===== src/rtl/octal_key_debouncer_if.sv =====
// Key-line bundle between the raw keypad and the debouncer, plus the cleaned
// outputs that feed the octal-to-binary encoder.
interface octal_key_debouncer_if;
    logic [7:0] key_raw;
    logic [7:0] onehot_out;
    logic       key_valid;
    logic       key_held;
    logic       multi_err;

    modport master (
        output key_raw,
        input  onehot_out,
        input  key_valid,
        input  key_held,
        input  multi_err
    );

    modport slave (
        input  key_raw,
        output onehot_out,
        output key_valid,
        output key_held,
        output multi_err
    );
endinterface


===== src/rtl/octal_key_debouncer.sv =====
// Synchronises and debounces eight raw key lines, accepting a key only when a
// single line is stably active; emits a registered one-hot code and strobes.
module octal_key_debouncer #(
    parameter int DEBOUNCE_CYCLES = 16
) (
    input  logic                  clk,
    input  logic                  rst_n,
    octal_key_debouncer_if.slave  keys
);
    localparam int CNT_W = (DEBOUNCE_CYCLES > 1) ? $clog2(DEBOUNCE_CYCLES) : 1;
    localparam logic [CNT_W-1:0] CNT_MAX = CNT_W'(DEBOUNCE_CYCLES - 1);

    typedef enum logic [2:0] {
        IDLE     = 3'd0,
        DEBOUNCE = 3'd1,
        PRESSED  = 3'd2,
        RELEASE  = 3'd3,
        LOCKOUT  = 3'd4
    } state_t;

    function automatic logic is_one_hot(input logic [7:0] v);
        return (v != 8'h00) && ((v & (v - 8'h01)) == 8'h00);
    endfunction

    logic [7:0]       sync_p0;
    logic [7:0]       sync_p1;
    state_t           state;
    state_t           state_nxt;
    logic [7:0]       cap;
    logic [7:0]       cap_nxt;
    logic [CNT_W-1:0] cnt;
    logic [CNT_W-1:0] cnt_nxt;
    logic             valid_nxt;
    logic             err_nxt;
    logic             held_nxt;

    // Stage p0/p1: two-flop synchroniser for the asynchronous key lines
    always_ff @(posedge clk or negedge rst_n) begin
        if (!rst_n) begin
            sync_p0 <= 8'h00;
            sync_p1 <= 8'h00;
        end else begin
            sync_p0 <= keys.key_raw;
            sync_p1 <= sync_p0;
        end
    end

    always_ff @(posedge clk or negedge rst_n) begin
        if (!rst_n) begin
            state           <= IDLE;
            cap             <= 8'h00;
            cnt             <= '0;
            keys.onehot_out <= 8'h00;
            keys.key_valid  <= 1'b0;
            keys.key_held   <= 1'b0;
            keys.multi_err  <= 1'b0;
        end else begin
            state           <= state_nxt;
            cap             <= cap_nxt;
            cnt             <= cnt_nxt;
            keys.onehot_out <= held_nxt ? cap_nxt : 8'h00;
            keys.key_valid  <= valid_nxt;
            keys.key_held   <= held_nxt;
            keys.multi_err  <= err_nxt;
        end
    end

    // Any change of the synchronised pattern restarts the stability count.
    always_comb begin
        state_nxt = state;
        cap_nxt   = cap;
        cnt_nxt   = cnt;
        valid_nxt = 1'b0;
        err_nxt   = 1'b0;
        unique case (state)
            IDLE: begin
                if (sync_p1 != 8'h00) begin
                    cap_nxt   = sync_p1;
                    cnt_nxt   = '0;
                    state_nxt = DEBOUNCE;
                end
            end
            DEBOUNCE: begin
                if (sync_p1 == 8'h00) begin
                    state_nxt = IDLE;
                end else if (sync_p1 != cap) begin
                    cap_nxt = sync_p1;
                    cnt_nxt = '0;
                end else if (cnt != CNT_MAX) begin
                    cnt_nxt = cnt + 1'b1;
                end else if (is_one_hot(cap)) begin
                    state_nxt = PRESSED;
                    valid_nxt = 1'b1;
                end else begin
                    err_nxt   = 1'b1;
                    cnt_nxt   = '0;
                    state_nxt = LOCKOUT;
                end
            end
            PRESSED: begin
                if (sync_p1 != cap) begin
                    cnt_nxt   = '0;
                    state_nxt = RELEASE;
                end
            end
            RELEASE: begin
                if (sync_p1 == cap) begin
                    state_nxt = PRESSED;
                end else if (sync_p1 != 8'h00) begin
                    cnt_nxt = '0;
                end else if (cnt != CNT_MAX) begin
                    cnt_nxt = cnt + 1'b1;
                end else begin
                    state_nxt = IDLE;
                end
            end
            LOCKOUT: begin
                // A chord must fully release before any new key is considered.
                if (sync_p1 != 8'h00) begin
                    cnt_nxt = '0;
                end else if (cnt != CNT_MAX) begin
                    cnt_nxt = cnt + 1'b1;
                end else begin
                    state_nxt = IDLE;
                end
            end
            default: begin
                state_nxt = IDLE;
            end
        endcase
    end

    assign held_nxt = (state_nxt == PRESSED) || (state_nxt == RELEASE);
endmodule


===== src/flat_wrapper.sv =====
// flat-port wrapper written by rule: the top's interface ports become plain ports
module octal_key_debouncer_flat 
#(
    parameter int DEBOUNCE_CYCLES = 16
)
  (clk, rst_n, keys_key_raw, keys_onehot_out, keys_key_valid, keys_key_held, keys_multi_err);
  octal_key_debouncer_if keys_i ();
  input  logic clk;
  input  logic rst_n;
  input wire logic [$bits(keys_i.key_raw)-1:0] keys_key_raw;
  output wire logic [$bits(keys_i.onehot_out)-1:0] keys_onehot_out;
  output wire logic [$bits(keys_i.key_valid)-1:0] keys_key_valid;
  output wire logic [$bits(keys_i.key_held)-1:0] keys_key_held;
  output wire logic [$bits(keys_i.multi_err)-1:0] keys_multi_err;
  assign keys_i.key_raw = keys_key_raw;
  assign keys_onehot_out = keys_i.onehot_out;
  assign keys_key_valid = keys_i.key_valid;
  assign keys_key_held = keys_i.key_held;
  assign keys_multi_err = keys_i.multi_err;
  octal_key_debouncer #(.DEBOUNCE_CYCLES(DEBOUNCE_CYCLES)) u_core (.clk(clk), .rst_n(rst_n), .keys(keys_i));
endmodule

===== config.mk =====
export PLATFORM = asap7
export DESIGN_NAME = octal_key_debouncer_flat
export DESIGN_NICKNAME = d
export VERILOG_FILES = /design/src/rtl/octal_key_debouncer_if.sv /design/src/rtl/octal_key_debouncer.sv /design/src/flat_wrapper.sv
export SDC_FILE = /design/constraint.sdc
export NUM_CORES = 1
export LEC_CHECK = 0
export BUFFER_PORTS_ARGS = -buffer_cell BUFx3_ASAP7_75t_R
export CAP_MARGIN = 25
export CORE_ASPECT_RATIO = 0.9
export CORE_MARGIN = 1.2
export CORE_UTILIZATION = 40
export CORNER = BC
export DETAILED_ROUTE_END_ITERATION = 10
export PLACE_DENSITY = 0.62
export REMOVE_ABC_BUFFERS = 1
export SYNTH_ARGS = -nofsm -noshare
export SYNTH_HDL_FRONTEND = slang
export SYNTH_SLANG_ARGS = --single-unit

===== constraint.sdc =====
# times in ps, capacitances in fF
create_clock -name clk -period 570 [get_ports clk]
set_input_delay 85.5 -clock clk [delete_from_list [all_inputs] [get_ports clk]]
set_output_delay 85.5 -clock clk [all_outputs]
set_load 1 [all_outputs]

===== asap7_excerpts/config.mk =====
# Excerpt of asap7/config.mk
# The design's config.mk overrides what is set with ?=.
export DONT_USE_CELLS          = *x1p*_ASAP7* *xp*_ASAP7*
export DONT_USE_CELLS          += SDF* ICG*
export PLACE_DENSITY ?= 0.60
export MIN_ROUTING_LAYER       ?= M2
export MIN_CLK_ROUTING_LAYER   ?= M4
export MAX_ROUTING_LAYER       ?= M7

===== asap7_excerpts/tech.lef =====
# Excerpt of asap7/lef/asap7_tech_1x_201209.lef
LAYER M1
  TYPE ROUTING ;
  DIRECTION VERTICAL ;
  PITCH 0.036 ;
  WIDTH 0.018 ;
END M1
LAYER M2
  TYPE ROUTING ;
  DIRECTION HORIZONTAL ;
  WIDTH 0.018 ;
  PITCH 0.045 0.036 ;
END M2
LAYER M3
  TYPE ROUTING ;
  DIRECTION VERTICAL ;
  PITCH 0.036 ;
  WIDTH 0.018 ;
END M3
LAYER M4
  TYPE ROUTING ;
  DIRECTION HORIZONTAL ;
  PITCH 0.048 ;
  WIDTH 0.024 ;
END M4
LAYER M5
  TYPE ROUTING ;
  DIRECTION VERTICAL ;
  PITCH 0.048 ;
  WIDTH 0.024 ;
END M5
LAYER M6
  TYPE ROUTING ;
  DIRECTION HORIZONTAL ;
  PITCH 0.064 ;
  WIDTH 0.032 ;
END M6
LAYER M7
  TYPE ROUTING ;
  DIRECTION VERTICAL ;
  PITCH 0.064 ;
  WIDTH 0.032 ;
  TYPE ROUTING ;
  DIRECTION VERTICAL ;
END M7
# Excerpt of asap7/lef/asap7sc7p5t_28_R_1x_220121a.lef
SITE asap7sc7p5t
  CLASS CORE ;
  SIZE 0.054 BY 0.270 ;
END asap7sc7p5t

===== asap7_excerpts/setRC.tcl =====
# Excerpt of asap7/setRC.tcl
# kohm/um and fF/um, for estimates until the routed wires are extracted.
set_layer_rc -layer M2 -resistance 4.62311E-02 -capacitance 1.84542E-01
set_layer_rc -layer M3 -resistance 3.63251E-02 -capacitance 1.53955E-01
set_layer_rc -layer M4 -resistance 2.03083E-02 -capacitance 1.89434E-01
set_layer_rc -layer M5 -resistance 1.93005E-02 -capacitance 1.71593E-01
set_layer_rc -layer M6 -resistance 1.18619E-02 -capacitance 1.76146E-01
set_layer_rc -layer M7 -resistance 1.25311E-02 -capacitance 1.47030E-01
set_wire_rc -signal -resistance 3.23151E-02 -capacitance 1.73323E-01
set_wire_rc -clock -resistance 5.13971E-02 -capacitance 1.44549E-01

===== asap7_excerpts/cells.lib =====
/* Excerpt of the cell library that the flow read, with its values unchanged. It holds, for a
   selection of cell families, the type with the most instances after synthesis (run 1). It also
   covers part of the worst setup path after layout (run 1). Some of that path's arcs have their
   delay table, in full. Units and nominal conditions, the same in each file, are given once. Other
   cells, attributes and tables are omitted. */
/* asap7/lib/NLDM/asap7sc7p5t_INVBUF_RVT_FF_nldm_220122.lib.gz */
library (asap7sc7p5t_INVBUF_RVT_FF_nldm_211120) {
  delay_model : table_lookup;
  capacitive_load_unit (1,ff);
  leakage_power_unit : "1pW";
  time_unit : "1ps";
  voltage_unit : "1V";
  nom_temperature : 0;
  nom_voltage : 0.77;
  operating_conditions (PVT_0P77V_0C) {
    process : 1;
    temperature : 0;
    voltage : 0.77;
  }
  cell (INVx1_ASAP7_75t_R) {
    area : 0.04374;
    leakage_power () {
      value : 32.6162;
    }
    pin (Y) {
      direction : output;
      function : "!A";
    }
    pin (A) {
      direction : input;
      capacitance : 0.683716;
    }
  }
}
/* asap7/lib/NLDM/asap7sc7p5t_OA_RVT_FF_nldm_211120.lib.gz */
library (asap7sc7p5t_OA_RVT_FF_nldm_211120) {
  cell (OAI22x1_ASAP7_75t_R) {
    area : 0.1458;
    leakage_power () {
      value : 120.078;
    }
    pin (Y) {
      direction : output;
      function : "(!A1 * !A2) + (!B1 * !B2)";
    }
    pin (A1) {
      direction : input;
      capacitance : 1.19764;
    }
    pin (A2) {
      direction : input;
      capacitance : 1.33519;
    }
    pin (B1) {
      direction : input;
      capacitance : 1.10439;
    }
    pin (B2) {
      direction : input;
      capacitance : 1.24926;
    }
  }
}
/* asap7/lib/NLDM/asap7sc7p5t_SIMPLE_RVT_FF_nldm_211120.lib.gz */
library (asap7sc7p5t_SIMPLE_RVT_FF_nldm_250407) {
  lu_table_template (delay_template_7x7) {
    variable_1 : input_net_transition;
    variable_2 : total_output_net_capacitance;
  }
  cell (AND2x2_ASAP7_75t_R) {
    area : 0.08748;
    cell_leakage_power : 91.3895;
    leakage_power () {
      value : 91.3895;
    }
    pin (Y) {
      direction : output;
      function : "(A * B)";
      timing () {
        related_pin : "A";
        timing_sense : positive_unate;
        timing_type : combinational;
        cell_fall (delay_template_7x7) {
          index_1 ("5, 10, 20, 40, 80, 160, 320");
          index_2 ("1.44, 2.88, 5.76, 11.52, 23.04, 46.08, 92.16");
          values ( \
            "14.7889, 17.0451, 20.8803, 27.86, 41.3652, 68.1907, 121.715", \
            "16.4898, 18.7461, 22.5859, 29.5735, 43.0813, 69.8785, 123.438", \
            "19.8157, 22.0731, 25.917, 32.9184, 46.4411, 73.2667, 126.787", \
            "25.0816, 27.4386, 31.3662, 38.4146, 51.9648, 78.7589, 132.277", \
            "32.54, 35.0937, 39.1746, 46.3279, 59.9448, 86.7175, 140.217", \
            "43.3031, 46.1448, 50.5439, 57.8752, 71.442, 98.2539, 151.8", \
            "59.4116, 62.6412, 67.507, 75.2738, 89.032, 115.719, 169.205" \
          );
        }
      }
    }
    pin (A) {
      direction : input;
      capacitance : 0.565527;
    }
    pin (B) {
      direction : input;
      capacitance : 0.577011;
    }
  }
  cell (NAND2x1_ASAP7_75t_R) {
    area : 0.08748;
    cell_leakage_power : 73.0228;
    leakage_power () {
      value : 73.0228;
    }
    pin (Y) {
      direction : output;
      function : "(!A) + (!B)";
    }
    pin (A) {
      direction : input;
      capacitance : 1.07898;
    }
    pin (B) {
      direction : input;
      capacitance : 1.08055;
    }
  }
  cell (NOR2x2_ASAP7_75t_R) {
    area : 0.1458;
    pin (Y) {
      direction : output;
      function : "(!A * !B)";
      timing () {
        related_pin : "B";
        timing_sense : negative_unate;
        timing_type : combinational;
        cell_rise (delay_template_7x7) {
          index_1 ("5, 10, 20, 40, 80, 160, 320");
          index_2 ("1.44, 2.88, 5.76, 11.52, 23.04, 46.08, 92.16");
          values ( \
            "6.09016, 8.06951, 11.8775, 19.3542, 34.1921, 63.8194, 123.039", \
            "7.48035, 9.57951, 13.4041, 20.9057, 35.7729, 65.4195, 124.63", \
            "9.25752, 12.0381, 16.54, 24.08, 38.9748, 68.6449, 127.871", \
            "11.6423, 15.2468, 21.14, 30.3126, 45.4381, 75.0007, 134.34", \
            "14.76, 19.5049, 27.2185, 39.2934, 57.8292, 88.1072, 147.358", \
            "18.9692, 25.131, 35.1373, 51.0353, 75.4672, 112.901, 173.518", \
            "24.5708, 32.5985, 45.5831, 66.4232, 98.5469, 147.987, 223.113" \
          );
        }
      }
    }
    pin (A) {
      direction : input;
      capacitance : 2.10831;
    }
    pin (B) {
      direction : input;
      capacitance : 2.22658;
    }
  }
  cell (OR4x2_ASAP7_75t_R) {
    area : 0.11664;
    pin (Y) {
      direction : output;
      function : "(A) + (B) + (C) + (D)";
      timing () {
        related_pin : "D";
        timing_sense : positive_unate;
        timing_type : combinational;
        cell_fall (delay_template_7x7) {
          index_1 ("5, 10, 20, 40, 80, 160, 320");
          index_2 ("1.44, 2.88, 5.76, 11.52, 23.04, 46.08, 92.16");
          values ( \
            "31.6042, 34.883, 40.1276, 48.715, 63.5289, 91.0191, 144.699", \
            "32.4115, 35.6892, 40.9294, 49.5161, 64.3388, 91.8198, 145.517", \
            "33.878, 37.1541, 42.398, 50.9912, 65.8296, 93.2851, 147.001", \
            "36.5125, 39.7872, 45.0362, 53.6431, 68.4778, 95.9595, 149.639", \
            "40.348, 43.728, 49.1391, 57.9138, 72.9152, 100.441, 154.157", \
            "46.912, 50.4229, 55.989, 64.9699, 80.2001, 108.002, 161.838", \
            "59.0881, 62.8772, 68.7907, 78.2543, 93.878, 121.819, 175.719" \
          );
        }
      }
    }
    pin (A) {
      direction : input;
      capacitance : 0.656953;
    }
    pin (B) {
      direction : input;
      capacitance : 0.61397;
    }
    pin (C) {
      direction : input;
      capacitance : 0.611683;
    }
    pin (D) {
      direction : input;
      capacitance : 0.629715;
    }
  }
}
/* asap7/lib/NLDM/asap7sc7p5t_SEQ_RVT_FF_nldm_220123.lib */
library (asap7sc7p5t_SEQ_RVT_FF_nldm_220123) {
  cell (DFFASRHQNx1_ASAP7_75t_R) {
    area : 0.37908;
    leakage_power () {
      value : 190.671;
    }
    pin (QN) {
      direction : output;
      function : "IQN";
    }
    pin (CLK) {
      direction : input;
      capacitance : 0.503152;
    }
    pin (D) {
      direction : input;
      capacitance : 0.623429;
    }
    pin (RESETN) {
      direction : input;
      capacitance : 0.802909;
    }
    pin (SETN) {
      direction : input;
      capacitance : 1.16446;
    }
    ff (IQN,IQNN) {
      clear : "!SETN";
      clocked_on : "CLK";
      next_state : "!D";
      preset : "!RESETN";
    }
  }
}

# [Word level (Yosys, flattened, before mapping)]
# Index checks and enable logic that the tools add are counted.
[totals] register_bits=42 inputBits=10 word_cells=70
[classes] add_sub_neg=2 eq_ne=14 mux=35 bitwise=1 n_reduce_logical=9
[ops] cell="4-bit 2-to-1 mux" count=9
[ops] cell="8-bit 2-to-1 mux" count=4
[ops] cell="3-bit 2-to-1 mux" count=9
[ops] cell="4-bit one-hot mux with 5 select lines" count=1
[ops] cell="8-bit zero test" count=2
[ops] cell="8-bit one-hot mux with 2 select lines" count=1
[ops] cell="8-bit nonzero test" count=2
[ops] cell="3-bit one-hot mux with 5 select lines" count=1
[ops] cell="3-bit by 2-bit equality test with 1-bit output, second input constant" count=4
[ops] cell="1-bit 2-to-1 mux" count=10
[ops] cell="8-bit bitwise AND" count=1
[ops] cell="8-bit equality test" count=1
[ops] cell="8-bit inequality test" count=1
[ops] cell="8-bit by 1-bit subtractor with 8-bit output, second input constant" count=1
[ops] cell="6-bit AND reduction" count=1
[ops] cell="5-bit nonzero test" count=1
[ops] cell="4-bit by 1-bit adder with 4-bit output, second input constant" count=1
[ops] cell="2-bit by 1-bit inequality test with 1-bit output, second input constant" count=2
[ops] cell="2-bit inequality test, second input constant" count=2
[ops] cell="4-bit by 2-bit inequality test with 1-bit output, second input constant" count=1
[ops] cell="4-bit inequality test, second input constant" count=1
[ops] cell="3-bit by 1-bit equality test with 1-bit output, second input constant" count=1
[ops] cell="3-bit equality test, second input constant" count=1
[ops] cell="3-bit zero test" count=1
[ops] cell="2 further kinds" count=2

# [Logic depth before layout (Yosys ltp)]
# Gate-level depths: netlist (run 1).
[depth] word_depth=12 mapped_depth=7

# [Least setup slack after synthesis (run 1)]
# OpenSTA, ideal clock, no wires.
[synth_timing] kind="reg-to-reg" start="reg u_core.cap[6]" end="reg u_core.keys.onehot_out[7] (netlist name)" setup_ps=14.8 arrival_time_ps=204.1 slack_ps=351.1 path_stages_with_launch=7 path_cell_list="DFFASRHQNx1 -> XNOR2x2 -> AND4x1 -> AND3x1 -> OA211x2 -> AO31x2 -> AND3x2"
[synth_between] elab_chain_cells=12 word_cells_on_any_way=21
[synth_rtl] item="start, declared" line_no="octal_key_debouncer.sv:29" text="logic [7:0] cap;"
[synth_rtl] item="start signal, assigned" line_no="octal_key_debouncer.sv:59" text="cap <= cap_nxt;"
[synth_rtl] item="8-bit by 1-bit subtractor with 8-bit output" line_no="octal_key_debouncer.sv:22" text="return (v != 8'h00) && ((v & (v - 8'h01)) == 8'h00);"
[synth_rtl] item="8-bit bitwise AND" line_no="octal_key_debouncer.sv:22"
[synth_rtl] item="8-bit zero test" line_no="octal_key_debouncer.sv:22"
[synth_rtl] item="1-bit logical AND" line_no="octal_key_debouncer.sv:22"
[synth_rtl] item="3-bit 2-to-1 mux" line_no="octal_key_debouncer.sv:91" text="end else if (is_one_hot(cap)) begin"
[synth_rtl] item="3-bit 2-to-1 mux" line_no="octal_key_debouncer.sv:89" text="end else if (cnt != CNT_MAX) begin"
[synth_rtl] item="3-bit 2-to-1 mux" line_no="octal_key_debouncer.sv:86" text="end else if (sync_p1 != cap) begin"
[synth_rtl] item="3-bit 2-to-1 mux" line_no="octal_key_debouncer.sv:84" text="if (sync_p1 == 8'h00) begin"
[synth_rtl] item="3-bit one-hot mux with 5 select lines" line_no="octal_key_debouncer.sv:75" text="unique case (state)"
[synth_rtl] item="3-bit by 2-bit equality test with 1-bit output" line_no="octal_key_debouncer.sv:133" text="assign held_nxt = (state_nxt == PRESSED) || (state_nxt == RELEASE);"
[synth_rtl] item="1-bit logical OR" line_no="octal_key_debouncer.sv:133"
[synth_rtl] item="8-bit 2-to-1 mux (*)" line_no="octal_key_debouncer.sv:61" text="keys.onehot_out <= held_nxt ? cap_nxt : 8'h00;"
# Mark *: on every way between the ends. The rest lies on a longest branch, timed or not.
# A chain may end at the register's enable or synchronous reset.

# [Worst setup path after layout (run 1)]
[layout_timing] start="reg u_core.state[2]" end="reg u_core.cnt[1]"
[layout_between] elab_chain_cells=3 word_cells_on_any_way=13
[layout_rtl] item="start, declared" line_no="octal_key_debouncer.sv:27" text="state_t state;"
[layout_rtl] item="start signal, assigned" line_no="octal_key_debouncer.sv:58" text="state <= state_nxt;"
[layout_rtl] item="3-bit by 1-bit equality test with 1-bit output, or another cell as far along" line_no="octal_key_debouncer.sv:75"
[layout_rtl] item="4-bit by 2-bit inequality test with 1-bit output (no source line), or another cell as far along"
[layout_rtl] item="6-bit AND reduction (no source line)"
[layout_rtl] item="end signal, assigned" line_no="octal_key_debouncer.sv:60" text="cnt <= cnt_nxt;"
[layout_rtl] item="end, declared" line_no="octal_key_debouncer.sv:31" text="logic [CNT_W-1:0] cnt;"
# Several ways; a longest one is shown, not always the timed one.

# [The excerpt's cells in the synthesized netlist (run 1)]
[synth_cell_usage] cell="DFFASRHQNx1" count=41 area_um2=15.542
[synth_cell_usage] cell="INVx1" count=29 area_um2=1.268
[synth_cell_usage] cell="OAI22x1" count=10 area_um2=1.458
[synth_cell_usage] cell="AND2x2" count=9 area_um2=0.787
[synth_cell_usage] cell="NAND2x1" count=8 area_um2=0.700
[synth_cell_usage] cell="NOR2x2" count=1 area_um2=0.146
[synth_cell_usage] cell="OR4x2" count=1 area_um2=0.117
[synth_cell_usage] cell="types not in the excerpt (28)" count=75 area_um2=8.894
[synth_cell_usage] cell="total" count=174 area_um2=28.912

# [Slew, load and delay along the final worst setup path (run 1)]
# With extracted wires. A load is pins plus wire; the timer also models wire resistance, so a delay can differ from the table's value at that load.
[layout_path_start] kind="reg-to-reg" launch_clock_arrival_ps=38.4
[layout_path_arcs] cell="DFFASRHQNx1" pins="CLK->QN" edge_in_out="rise->fall" wire_delay_in_ps=0.0 in_slew_ps=26.0 fanout=15 output_load_fF=13.25 cell_delay_ps=80.2 out_arrival_ps=118.6
[layout_path_arcs] cell="AND2x2" pins="A->Y" edge_in_out="fall->fall" wire_delay_in_ps=1.4 in_slew_ps=80.1 fanout=3 output_load_fF=2.49 cell_delay_ps=34.4 out_arrival_ps=154.3
[layout_path_arcs] cell="AND2x2" pins="B->Y" edge_in_out="fall->fall" wire_delay_in_ps=0.1 in_slew_ps=12.1 fanout=4 output_load_fF=2.76 cell_delay_ps=18.2 out_arrival_ps=172.6
[layout_path_arcs] cell="AND2x2" pins="B->Y" edge_in_out="fall->fall" wire_delay_in_ps=0.1 in_slew_ps=10.8 fanout=1 output_load_fF=0.66 cell_delay_ps=14.6 out_arrival_ps=187.3
[layout_path_arcs] cell="OR4x2" pins="D->Y" edge_in_out="fall->fall" wire_delay_in_ps=0.0 in_slew_ps=5.3 fanout=5 output_load_fF=5.87 cell_delay_ps=40.2 out_arrival_ps=227.5
[layout_path_arcs] cell="NOR2x2" pins="B->Y" edge_in_out="fall->rise" wire_delay_in_ps=0.4 in_slew_ps=24.1 fanout=4 output_load_fF=4.35 cell_delay_ps=15.0 out_arrival_ps=242.9
[layout_path_arcs] cell="AO221x2" pins="B2->Y" edge_in_out="rise->rise" wire_delay_in_ps=0.1 in_slew_ps=20.5 fanout=1 output_load_fF=0.72 cell_delay_ps=22.1 out_arrival_ps=265.1
[layout_path_end] arrival_time_ps=265.2 required_ps=597.3 slack_ps=332.2

==> results of run 1 <==
## area by class of cell
class	instances	area [µm²]	area share (%)
Clock buffer	7	0.612	1.78
Clock inverter	1	0.0729	0.212
Timing Repair Buffer	20	1.75	5.08
Tie cell	41	1.79	5.21
Inverter	30	1.33	3.86
Multi-Input combinational cell	98	11.6	33.8
Sequential cell	41	15.5	45.2
Tap cell	58	1.69	4.92
## power breakdown
part	switching, mW	internal, mW	leakage, nW
Clock	0.0348	0.0230	0.462
Combinational	0.00849	0.00708	11.1
Sequential	0.00477	0.0777	4.58
Total	0.0481	0.108	16.2
## logic make-up after synthesis
logic type | share of synthesized area [%]
compound gates | 16.4
buf+inv | 5.90
xor+xnor | 5.04
other cells | 0.151
flops | 53.8
simple gates | 18.3
fa+ha+maj | 0.454
## stage by stage
step | power [mW] | instance area, µm²
6_report | 0.156 | 34.4
5_1_grt | 0.162 | 34.4
4_1_cts | 0.157 | 34.4
3_5_place_dp | 0.100 | 33.7
3_3_place_gp | 0.100 | 33.7
2_1_floorplan | 0.0951 | 30.3
## critical path, stage by stage, from the launching register on
cell	delay, ps
DFFASRHQNx1_ASAP7_75t_R	80
AND2x2_ASAP7_75t_R	34
AND2x2_ASAP7_75t_R	18
AND2x2_ASAP7_75t_R	15
OR4x2_ASAP7_75t_R	40
NOR2x2_ASAP7_75t_R	15
AO221x2_ASAP7_75t_R	22
## cells in the final DEF (no fill, tap or decap), types with 2 or more instances in the layout
| cell type | synthesis | routed |
|---|---|---|
| TIEHIx1_ASAP7_75t_R | 1 | 41 |
| OR2x2_ASAP7_75t_R | 2 | 2 |
| AND4x1_ASAP7_75t_R | 8 | 8 |
| OA211x2_ASAP7_75t_R | 2 | 2 |
| AND3x2_ASAP7_75t_R | 8 | 8 |
| AND4x2_ASAP7_75t_R | 2 | 2 |
| XNOR2x2_ASAP7_75t_R | 7 | 7 |
| DFFASRHQNx1_ASAP7_75t_R | 41 | 41 |
| AND5x1_ASAP7_75t_R | 2 | 2 |
| AO31x2_ASAP7_75t_R | 3 | 3 |
| AND2x2_ASAP7_75t_R | 9 | 9 |
| NAND2x1_ASAP7_75t_R | 8 | 8 |
| OA21x2_ASAP7_75t_R | 5 | 5 |
| OA31x2_ASAP7_75t_R | 3 | 3 |
| AO21x1_ASAP7_75t_R | 6 | 6 |
| OAI22x1_ASAP7_75t_R | 10 | 10 |
| BUFx3_ASAP7_75t_R | 1 | 20 |
| BUFx2_ASAP7_75t_R | 2 | 6 |
| AND3x1_ASAP7_75t_R | 9 | 9 |
| AO221x2_ASAP7_75t_R | 2 | 2 |
| INVx1_ASAP7_75t_R | 29 | 29 |
## sequential cells by signal (all words and copies together) (netlist names)
signal and flops:
u_core.cap 8, u_core.cnt 4, u_core.keys.key_valid 1, u_core.keys.multi_err 1
u_core.keys.onehot_out 8, u_core.state 3, u_core.sync_p0 8, u_core.sync_p1 8
## metal layers
layer	global-route usage, %	up-vias	part of all wire, %
M6	0	0	0
M7	0	-	0
M1	-	681	-
M3	9.46	82	50
M2	12.0	986	41
M4	1.69	16	7.4
M5	1.39	0	1.7
## how the worst min path moves through the flow
stage	end	start	cells past startpoint	slack, ps
4_1_cts	u_core.sync_p1[2]	u_core.sync_p0[2]	1	30
3_3_place_gp	u_core.sync_p1[6]	u_core.sync_p0[6]	1	31
2_1_floorplan	u_core.sync_p1[0]	u_core.sync_p0[0]	1	31
6_report	u_core.sync_p1[2]	u_core.sync_p0[2]	1	31
3_5_place_dp	u_core.sync_p1[3]	u_core.sync_p0[3]	1	31
5_1_grt	u_core.sync_p1[2]	u_core.sync_p0[2]	1	31
==> results by group, run 1 <==
Outcome
  • Run status: complete, no violations

Finish
  • Count of antenna diodes in the layout: 0
  • Non-filler cells, final: approximately 300
  • # fillers: 384
  • Area added between synthesis and finish: 19.0%
  • Fraction of layout instances using a drive strength above 1: 31.9%
  • Final core area utilization: between 40% and 50%
  • Fin nets: around 250

Synthesis
  • Flip-flop cell with the highest count after synthesis: DFFASRHQNx1_ASAP7_75t_R
  • Average size of a mapped cell: about 0.17 µm²
  • Share of Yosys cell area claimed by the top area cell type: approximately 54%
  • Count of synthesis-stage warnings from yosys: 1
  • Library cell with the highest instance count after synthesis: DFFASRHQNx1_ASAP7_75t_R
  • Fraction of synthesis flops using an asynchronous set or reset pin: 100%
  • Synth top area cells: DFFASRHQNx1_ASAP7_75t_R, OAI22x1_ASAP7_75t_R, INVx1_ASAP7_75t_R
  • Most frequent cells after synthesis: DFFASRHQNx1_ASAP7_75t_R, INVx1_ASAP7_75t_R, OAI22x1_ASAP7_75t_R
  • Post-synth design cell area: between 20 and 30 µm²
  • Share of synthesized area occupied by flip-flops and latches: 53.8%
  • Total of flip-flops plus latches after synthesis: approximately 40
  • Cell type contributing the most total cell area after synthesis: DFFASRHQNx1_ASAP7_75t_R
  • Count of distinct cell types in the synthesized netlist: 35
  • Synth Instances: between 150 and 200

Placed design
  • Final Wtd Congestion: around 0.57
  • Half-perimeter wire length of the detailed placement result: around 350 µm
  • Placed Cells: around 290
  • PortBufs: 20
  • Setup slack after placement: 337 ps

Setup path
  • Capturing element type of the critical path: flop
  • Largest fanout of any net on the critical path: 15
  • Type of origin of the critical path: flop
  • Critical path data required time: ~600 ps
  • WP data arrival: 265 ps
  • Critical R2R Launch: u_core.state[2]
  • Critical path origin: u_core.state[2]
  • Worst Path Class, Setup: flop to flop
  • Register-to-register path setup slack: approximately 330 ps
  • Depth of the worst register-to-register path: 6
  • Capturing point of the worst reg2reg path: u_core.cnt[1]
  • CP endpoint: u_core.cnt[1]

GRT
  • Total track usage: about 5.0%
  • Global-route wire length before repair: around 770 µm
  • Largest net degree at the start of global routing: between 40 and 50
  • Total congestion overflow: 0
  • Vias in the first global route: approximately 1600

Floorplanning
  • Number of I/O pins: 21
  • Core area: 69.8 µm²
  • Die height: between 10 and 15 µm
  • Horizontal extent of the die: around 11 µm
  • Initial core utilization: ~41%
  • Cell row count: 29
  • Total die area: ~120 µm²

CTS
  • Post-CTS setup repair buffer count: 0
  • Number of buffers on the longest clock path: 2
  • Clock latency reported for the late side of the worst-skew pair: 40 ps
  • Number of resized instances in the post-cts repair step: 0
  • Total number of clock tree sinks: between 40 and 50
  • CTS buffer count: 5
  • Level count of the clock H-tree: 2
  • Clock transition at the registers of the reported paths: 26 ps
  • CTS tree: built
  • Clock tree root buffer cell: BUFx2_ASAP7_75t_R
  • Number of buffers added to fix hold violations after cts: 0

Route
  • Routed len/inst: around 1.6 µm
  • M4 routed WL: 34 µm
  • Via count: between 1500 and 2000
  • Number of DRC markers after the initial detailed-route iteration: 37
  • Number of iterations in the first detailed-routing pass: 3
  • Via density per instance: ~6.0
  • Drc violations: 0
  • Post-route ant nets: 0
  • M3 routed WL: about 230 µm
  • Total wire length: ~460 µm
  • Routed length on M2: 189 µm

Min path
  • Class of the tightest hold or removal check: flop to flop

STA
  • Maximum clock skew at final layout: 3.74 ps
  • RSZ-0062 raised after global routing: no
  • Fmax: 4210 MHz
  • Hold Slack: 30.7 ps
  • Count of final hold-check violations: 0
  • Period Utilization, post-route: between 40% and 50%
  • Setup Total Neg Slack: 0 ps
  • Relative slew margins: between 60% and 70%
  • Slew at the pin with the worst max-slew slack: about 97 ps
  • Fin worst setup slack: 332 ps
  • Total count of max-transition violations in the final report: 0
  • Number of failing setup endpoints in the final timing report: 0
  • Minimum clock period: 238 ps

Run
  • Max-Cap Viols: 0

Pwr
  • Leakage power total: 16.2 nW
  • Worst IR drop on VDD: 0.954 mV
  • Cell area power density: between 4000 and 5000 nW/µm²
(Power assumes the default switching activity.)
==> run 2, diff against run 1 <==
==> constraint.sdc (replaced) <==
# times in ps, capacitances in fF
create_clock -name clk -period 224 [get_ports clk]
set_input_delay 33.6 -clock clk [delete_from_list [all_inputs] [get_ports clk]]
set_output_delay 33.6 -clock clk [all_outputs]
set_load 1 [all_outputs]
==> results by group, run 2 (synthesis results as in run 1) <==
STA
  • Fmax: 4520 MHz (was 4210 MHz)
  • RSZ-0062 raised after global routing: no (unchanged)
  • Total count of max-transition violations in the final report: 0 (unchanged)
  • Number of failing setup endpoints in the final timing report: 0 (unchanged)
  • Hold Slack: -2.00 ps (was 30.7 ps)
  • Slew at the pin with the worst max-slew slack: 104 ps (was 97.2 ps)
  • Count of final hold-check violations: 5 (was 0)
  • Setup Total Neg Slack: 0 ps (unchanged)
  • Maximum clock skew at final layout: 3.12 ps (was 3.74 ps)
  • Minimum clock period: 221 ps (was 238 ps)
  • Relative slew margins: 67.5% (was 69.6%)
  • Period Utilization, post-route: 98.7% (was 41.7%)

GRT
  • Global-route wire length before repair: 794 µm (was 765 µm)
  • Vias in the first global route: 1747 (was 1626)
  • Total track usage: 5.18% (was 5.01%)
  • Total congestion overflow: 0 (unchanged)
  • Largest net degree at the start of global routing: 42 (unchanged)

Finish
  • Count of antenna diodes in the layout: 0 (unchanged)
  • # fillers: 373 (was 384)
  • Non-filler cells, final: 336 (was 296)
  • Fin nets: 287 (was 247)
  • Commonest cells after routing, fill and taps aside: BUFx3_ASAP7_75t_R, DFFASRHQNx1_ASAP7_75t_R, TIEHIx1_ASAP7_75t_R (was DFFASRHQNx1_ASAP7_75t_R, TIEHIx1_ASAP7_75t_R, INVx1_ASAP7_75t_R)
  • Most common cell after layout, fill and taps aside: BUFx3_ASAP7_75t_R
  • Final core area utilization: 54.2% (was 49.3%)
  • Fraction of layout instances using a drive strength above 1: 42.1% (was 31.9%)
  • Area added between synthesis and finish: 30.9% (was 19.0%)

Route
  • Number of DRC markers after the initial detailed-route iteration: 24 (was 37)
  • Post-route ant nets: 0 (unchanged)
  • Number of iterations in the first detailed-routing pass: 4 (was 3)
  • Via density per instance: 5.88 (was 5.96)
  • Via count: 1974 (was 1765)
  • Routed len/inst: 1.53 µm (was 1.55 µm)
  • Drc violations: 0 (unchanged)
  • Total wire length: 513 µm (was 460 µm)

Floorplanning
  • Cell row count: 29 (unchanged)
  • Die height: 10.5 µm (unchanged)
  • Horizontal extent of the die: 11.4 µm (unchanged)
  • Number of I/O pins: 21 (unchanged)
  • Total die area: 119 µm² (unchanged)
  • Initial core utilization: 41.4% (unchanged)
  • Core area: 69.8 µm² (unchanged)

CTS
  • CTS tree: built (unchanged)
  • Number of buffers on the longest clock path: 2 (unchanged)
  • Level count of the clock H-tree: 2 (unchanged)
  • Clock latency reported for the late side of the worst-skew pair: 39 ps (was 40 ps)
  • Total number of clock tree sinks: 41 (unchanged)
  • Clock transition at the registers of the reported paths: 27 ps (was 26 ps)
  • CTS buffer count: 5 (unchanged)
  • Clock tree root buffer cell: BUFx2_ASAP7_75t_R (unchanged)

Pwr
  • Cell area power density: 10900 nW/µm² (was 4530 nW/µm²)
  • Worst IR drop on VDD: 2.96 mV (was 0.954 mV)
  • Power consumption: 0.412 mW (was 0.156 mW)
  • Leakage power total: 19.0 nW (was 16.2 nW)

Setup path
  • Cells along the critical path: XNOR2x2 > AND4x2 > AND3x1 > OA211x2 > AO31x2 > AND3x2 (was AND2x2 > AND2x2 > AND2x2 > OR4x2 > NOR2x2 > AO221x2)
  • Type of origin of the critical path: flop (unchanged)
  • Worst Path Class, Setup: flop to flop (unchanged)
  • Max stage delay on crit path: 58 ps (was 80 ps)
  • Capturing element type of the critical path: flop (unchanged)
  • Critical R2R Launch: u_core.cap[2] (was u_core.state[2])
  • Register-to-register path setup slack: 3 ps (was 332 ps)
  • Critical path origin: u_core.cap[2] (was u_core.state[2])
  • Slowest cell on crit path: DFFASRHQNx1_ASAP7_75t_R (unchanged)
  • Largest fanout of any net on the critical path: 6 (was 15)
  • WP data arrival: 247 ps (was 265 ps)
  • Critical path data required time: 250 ps (was 597 ps)
  • Depth of the worst register-to-register path: 6 (unchanged)
  • Capturing point of the worst reg2reg path: u_core.keys.onehot_out[0] (was u_core.cnt[1])

Outcome
  • Run status: finished, violations left (was complete, no violations)
  • Failing checks: negative hold slack

Placed design
  • Half-perimeter wire length of the detailed placement result: 367 µm (was 346 µm)
  • Final Wtd Congestion: 0.559 (was 0.565)
  • Placed Cells: 306 (was 288)
  • PortBufs: 20 (unchanged)

Run
  • Max-Cap Viols: 0 (unchanged)

Min path
  • Class of the tightest hold or removal check: input port to async pin (was flop to flop)
## run 2: cell count changes in the layout (fill, tap and decap cells not counted)
| cell | previous run | this run |
|---|---|---|
| AND4x1_ASAP7_75t_R | 8 | 7 |
| AND4x2_ASAP7_75t_R | 2 | 3 |
| AO31x2_ASAP7_75t_R | 3 | 4 |
| BUFx2_ASAP7_75t_R | 6 | 22 |
| BUFx3_ASAP7_75t_R | 20 | 43 |
## run 2: layout make-up
cell class / count / area, µm² / area share [%]
Multi-Input combinational cell: 99 / 11.9 / 31.4
Clock buffer: 7 / 0.612 / 1.62
Timing Repair Buffer: 59 / 4.93 / 13.0
Inverter: 30 / 1.33 / 3.51
Tap cell: 58 / 1.69 / 4.47
Clock inverter: 1 / 0.0729 / 0.193
Tie cell: 41 / 1.79 / 4.74
Sequential cell: 41 / 15.5 / 41.1
## run 2: per-stage QoR
stage	area, µm²	hold WS (ps)	setup WS (ps)
global placement	35.3	30.9	5.22
finish	37.8	-2.00	2.98
CTS	36.7	0.523	1.60
detailed placement	35.3	31.3	2.84
floorplan	30.3	16.7	3.71
global route	37.8	2.20	0.0401
## run 2: worst max path at each step
| stage | to | slack, ps | depth (start not counted) |
|---|---|---|---|
| floorplan | u_core.cnt[1] | 4 | 6 |
| global placement | u_core.keys.onehot_out[7] | 5 | 6 |
| detailed placement | u_core.keys.onehot_out[7] | 3 | 6 |
| CTS | u_core.keys.onehot_out[7] | 2 | 6 |
| global route | u_core.cnt[1] | 0.04 | 6 |
| finish | u_core.keys.onehot_out[0] | 3 | 6 |
## run 2: power breakdown
part / switching, mW / total [mW] / internal [mW]
combinational: 0.0292 / 0.0593 / 0.0301
sequential: 0.00835 / 0.206 / 0.198
clock: 0.0879 / 0.146 / 0.0585
## run 2: layer usage
layer	wire, µm	up-vias	GRT usage (%)	part of all wire [%]
M1	-	763	-	-
M6	0	0	0	0
M3	264	90	9.92	51
M2	199	1112	12.2	39
M5	5	0	0.973	0.97
M7	0	-	0	0
M4	44	9	2.28	8.6
## run 2: critical path: cells and delay by family (launching register included)
kind             cells  cell delay [ps]
flip-flops           1               58
XOR/XNOR             1               25
AND/OR/NAND/NOR      3               78
AO/OA/AOI/OAI        2               45
## run 2: what timing repair did
item	4_1_cts	5_1_grt
gates resized for setup	1	0
hold endpoints to repair	8	8
gates cloned	0	1
endpoints found under the setup margin	8	9
pin swaps	0	1
hold buffers	8	8
setup buffers	1	4
==> run 3, diff against run 2 <==
--- a/config.mk
+++ b/config.mk
@@ -5,7 +5,7 @@
 export SDC_FILE = /design/constraint.sdc
 export NUM_CORES = 1
 export LEC_CHECK = 0
-export BUFFER_PORTS_ARGS = -buffer_cell BUFx3_ASAP7_75t_R
+export BUFFER_PORTS_ARGS = -buffer_cell BUFx2_ASAP7_75t_R
 export CAP_MARGIN = 25
 export CORE_ASPECT_RATIO = 0.9
 export CORE_MARGIN = 1.2
==> results by group, run 3 (synthesis results as in run 1) <==
Route
  • Drc violations: 0 (unchanged)
  • M4 routed WL: 52 µm (was 44 µm)
  • M3 routed WL: 262 µm (was 264 µm)
  • Routed len/inst: 1.57 µm (was 1.53 µm)
  • Via count: 2015 (was 1974)
  • Number of DRC markers after the initial detailed-route iteration: 19 (was 24)
  • Number of iterations in the first detailed-routing pass: 3 (was 4)
  • Routed length on M2: 204 µm (was 199 µm)
  • Total wire length: 529 µm (was 513 µm)
  • Post-route ant nets: 0 (unchanged)
  • Via density per instance: 5.98 (was 5.88)

Finish
  • Count of antenna diodes in the layout: 0 (unchanged)
  • Commonest cells after routing, fill and taps aside: BUFx2_ASAP7_75t_R, DFFASRHQNx1_ASAP7_75t_R, TIEHIx1_ASAP7_75t_R (was BUFx3_ASAP7_75t_R, DFFASRHQNx1_ASAP7_75t_R, TIEHIx1_ASAP7_75t_R)
  • Area occupied by multi-input gates: 11.9 µm² (unchanged)
  • Most common cell after layout, fill and taps aside: BUFx2_ASAP7_75t_R (was BUFx3_ASAP7_75t_R)
  • Area added between synthesis and finish: 30.2% (was 30.9%)
  • FF/Latch Area: 15.5 µm² (unchanged)
  • # fillers: 380 (was 373)
  • Fin nets: 288 (was 287)
  • Fraction of layout instances using a drive strength above 1: 42.3% (was 42.1%)

CTS
  • CTS buffer count: 5 (unchanged)
  • CTS tree: built (unchanged)
  • Number of buffers on the longest clock path: 2 (unchanged)
  • Level count of the clock H-tree: 2 (unchanged)
  • Clock tree root buffer cell: BUFx2_ASAP7_75t_R (unchanged)
  • Clock latency reported for the late side of the worst-skew pair: 40 ps (was 39 ps)
  • Total number of clock tree sinks: 41 (unchanged)
  • Clock transition at the registers of the reported paths: 27 ps (about the same)

Setup path
  • Max stage delay on crit path: 57 ps (was 58 ps)
  • Slowest cell on crit path: DFFASRHQNx1_ASAP7_75t_R (unchanged)
  • Family of cells with the greatest summed delay on the critical path: simple AND/OR/NAND/NOR gates (unchanged)
  • CP endpoint: u_core.keys.onehot_out[0] (unchanged)
  • Critical path buffer and inverter count: 0 (unchanged)
  • Capturing point of the worst reg2reg path: u_core.keys.onehot_out[0] (unchanged)
  • Capturing element type of the critical path: flop (unchanged)
  • Worst Path Class, Setup: flop to flop (unchanged)
  • Critical R2R Launch: u_core.cap[4] (was u_core.cap[2])
  • Largest fanout of any net on the critical path: 6 (unchanged)
  • Logic depth of the worst setup path including buffers: 6 (unchanged)
  • WP data arrival: 247 ps (about the same)
  • Critical path origin: u_core.cap[4] (was u_core.cap[2])
  • Cells along the critical path: XNOR2x2 > AND4x2 > AND3x1 > OA211x2 > AO31x2 > AND3x2 (unchanged)
  • Register-to-register path setup slack: 4 ps (was 3 ps)
  • Depth of the worst register-to-register path: 6 (unchanged)
  • Critical path data required time: 251 ps (was 250 ps)
  • Type of origin of the critical path: flop (unchanged)

Pwr
  • Cell area power density: 10900 nW/µm² (about the same)
  • Worst IR drop on VDD: 3.07 mV (was 2.96 mV)
  • Power consumption: 0.412 mW (about the same)
  • Leakage power total: 18.5 nW (was 19.0 nW)

GRT
  • Most Used Layer, Global Route: M2 (unchanged)
  • Largest net degree at the start of global routing: 42 (unchanged)
  • Global routing usage on M4: 2.14% (was 2.28%)
  • Total congestion overflow: 0 (unchanged)
  • Total track usage: 5.41% (was 5.18%)
  • M3 GRT Util: 10.6% (was 9.92%)
  • Vias in the first global route: 1716 (was 1747)
  • Global-route wire length before repair: 820 µm (was 794 µm)
  • Global Route M2 Usage: 12.4% (was 12.2%)

Min path
  • Class of the tightest hold or removal check: input port to async pin (unchanged)

Run
  • Max-Cap Viols: 0 (unchanged)

STA
  • Number of failing setup endpoints in the final timing report: 0 (unchanged)
  • Relative slew margins: 57.0% (was 67.5%)
  • Total count of max-transition violations in the final report: 0 (unchanged)
  • Count of final hold-check violations: 0 (was 5)
  • Fin worst setup slack: 3.87 ps (was 2.98 ps)
  • Minimum clock period: 220 ps (was 221 ps)
  • Fmax: 4540 MHz (was 4520 MHz)
  • Maximum clock skew at final layout: 3.45 ps (was 3.12 ps)
  • Slew at the pin with the worst max-slew slack: 137 ps (was 104 ps)
  • Setup Total Neg Slack: 0 ps (unchanged)
  • RSZ-0062 raised after global routing: no (unchanged)
  • Period Utilization, post-route: 98.3% (was 98.7%)

Placed design
  • Final Wtd Congestion: 0.548 (was 0.559)
  • Half-perimeter wire length of the detailed placement result: 372 µm (was 367 µm)
  • PortBufs: 20 (unchanged)
  • Setup slack after placement: 2.24 ps (was 2.84 ps)

Floorplanning
  • Cell row count: 29 (unchanged)
  • Initial core utilization: 41.4% (unchanged)
  • Horizontal extent of the die: 11.4 µm (unchanged)
  • Total die area: 119 µm² (unchanged)
  • Number of I/O pins: 21 (unchanged)
  • Die height: 10.5 µm (unchanged)
  • Core area: 69.8 µm² (unchanged)

Outcome
  • Run status: complete, no violations (was finished, violations left)
## run 3: changes by cell type in the layout (fill, tap and decap cells not counted), sizes merged
cell / change
BUF: +1
## run 3: layout make-up
class                   count  share of cell area (%)
flip-flops and latches     41                    41.3
tie cells                  41                    4.77
inverters                  30                    3.53
well taps                  58                    4.49
clock inverters             1                   0.194
clock buffers               7                    1.63
repair buffers             60                    12.6
multi-input cells          99                    31.5
## run 3: worst min-delay path by stage
stage / cells after the start / start / to / slack, ps
detailed placement: 1 / u_core.sync_p0[0] / u_core.sync_p1[0] / 31
global placement: 1 / u_core.sync_p0[4] / u_core.sync_p1[4] / 31
CTS: 2 / keys_key_raw[2] / u_core.sync_p0[2] / 0.5
floorplan: 0 / rst_n / u_core.cap[0] / 17
finish: 1 / rst_n / u_core.sync_p0[6] / 11
global route: 3 / keys_key_raw[4] / u_core.sync_p0[4] / 11
## run 3: power breakdown
| part | internal [mW] | switching, mW |
|---|---|---|
| combinational | 0.0293 | 0.0293 |
| clock | 0.0584 | 0.0886 |
| sequential | 0.198 | 0.00820 |
| total | 0.285 | 0.126 |
## run 3: layer usage
layer | vias to the layer above | part of all wire [%]
M1 | 765 | -
M2 | 1132 | 39
M3 | 103 | 50
M4 | 15 | 9.8
M5 | 0 | 1.9
M6 | 0 | 0
M7 | - | 0
## run 3: stage by stage
stage	cell area (µm²)	util [%]	hold slack, ps	std cells
floorplan	30.3	-	16.7	210
global placement	35.0	50.2	30.9	306
detailed placement	35.0	50.2	31.1	306
CTS	36.5	52.4	0.530	325
global route	37.6	53.9	10.8	337
finish	37.6	53.9	11.4	337
## run 3: repair_timing
| item | in CTS | in global routing |
|---|---|---|
| pin swaps | 0 | 2 |
| setup endpoints to repair | 8 | 10 |
| hold endpoints to repair | 8 | 8 |
| gates cloned | 0 | 1 |
| setup buffers | 3 | 3 |
| hold buffers | 8 | 8 |
| resized for setup | 0 | 1 |
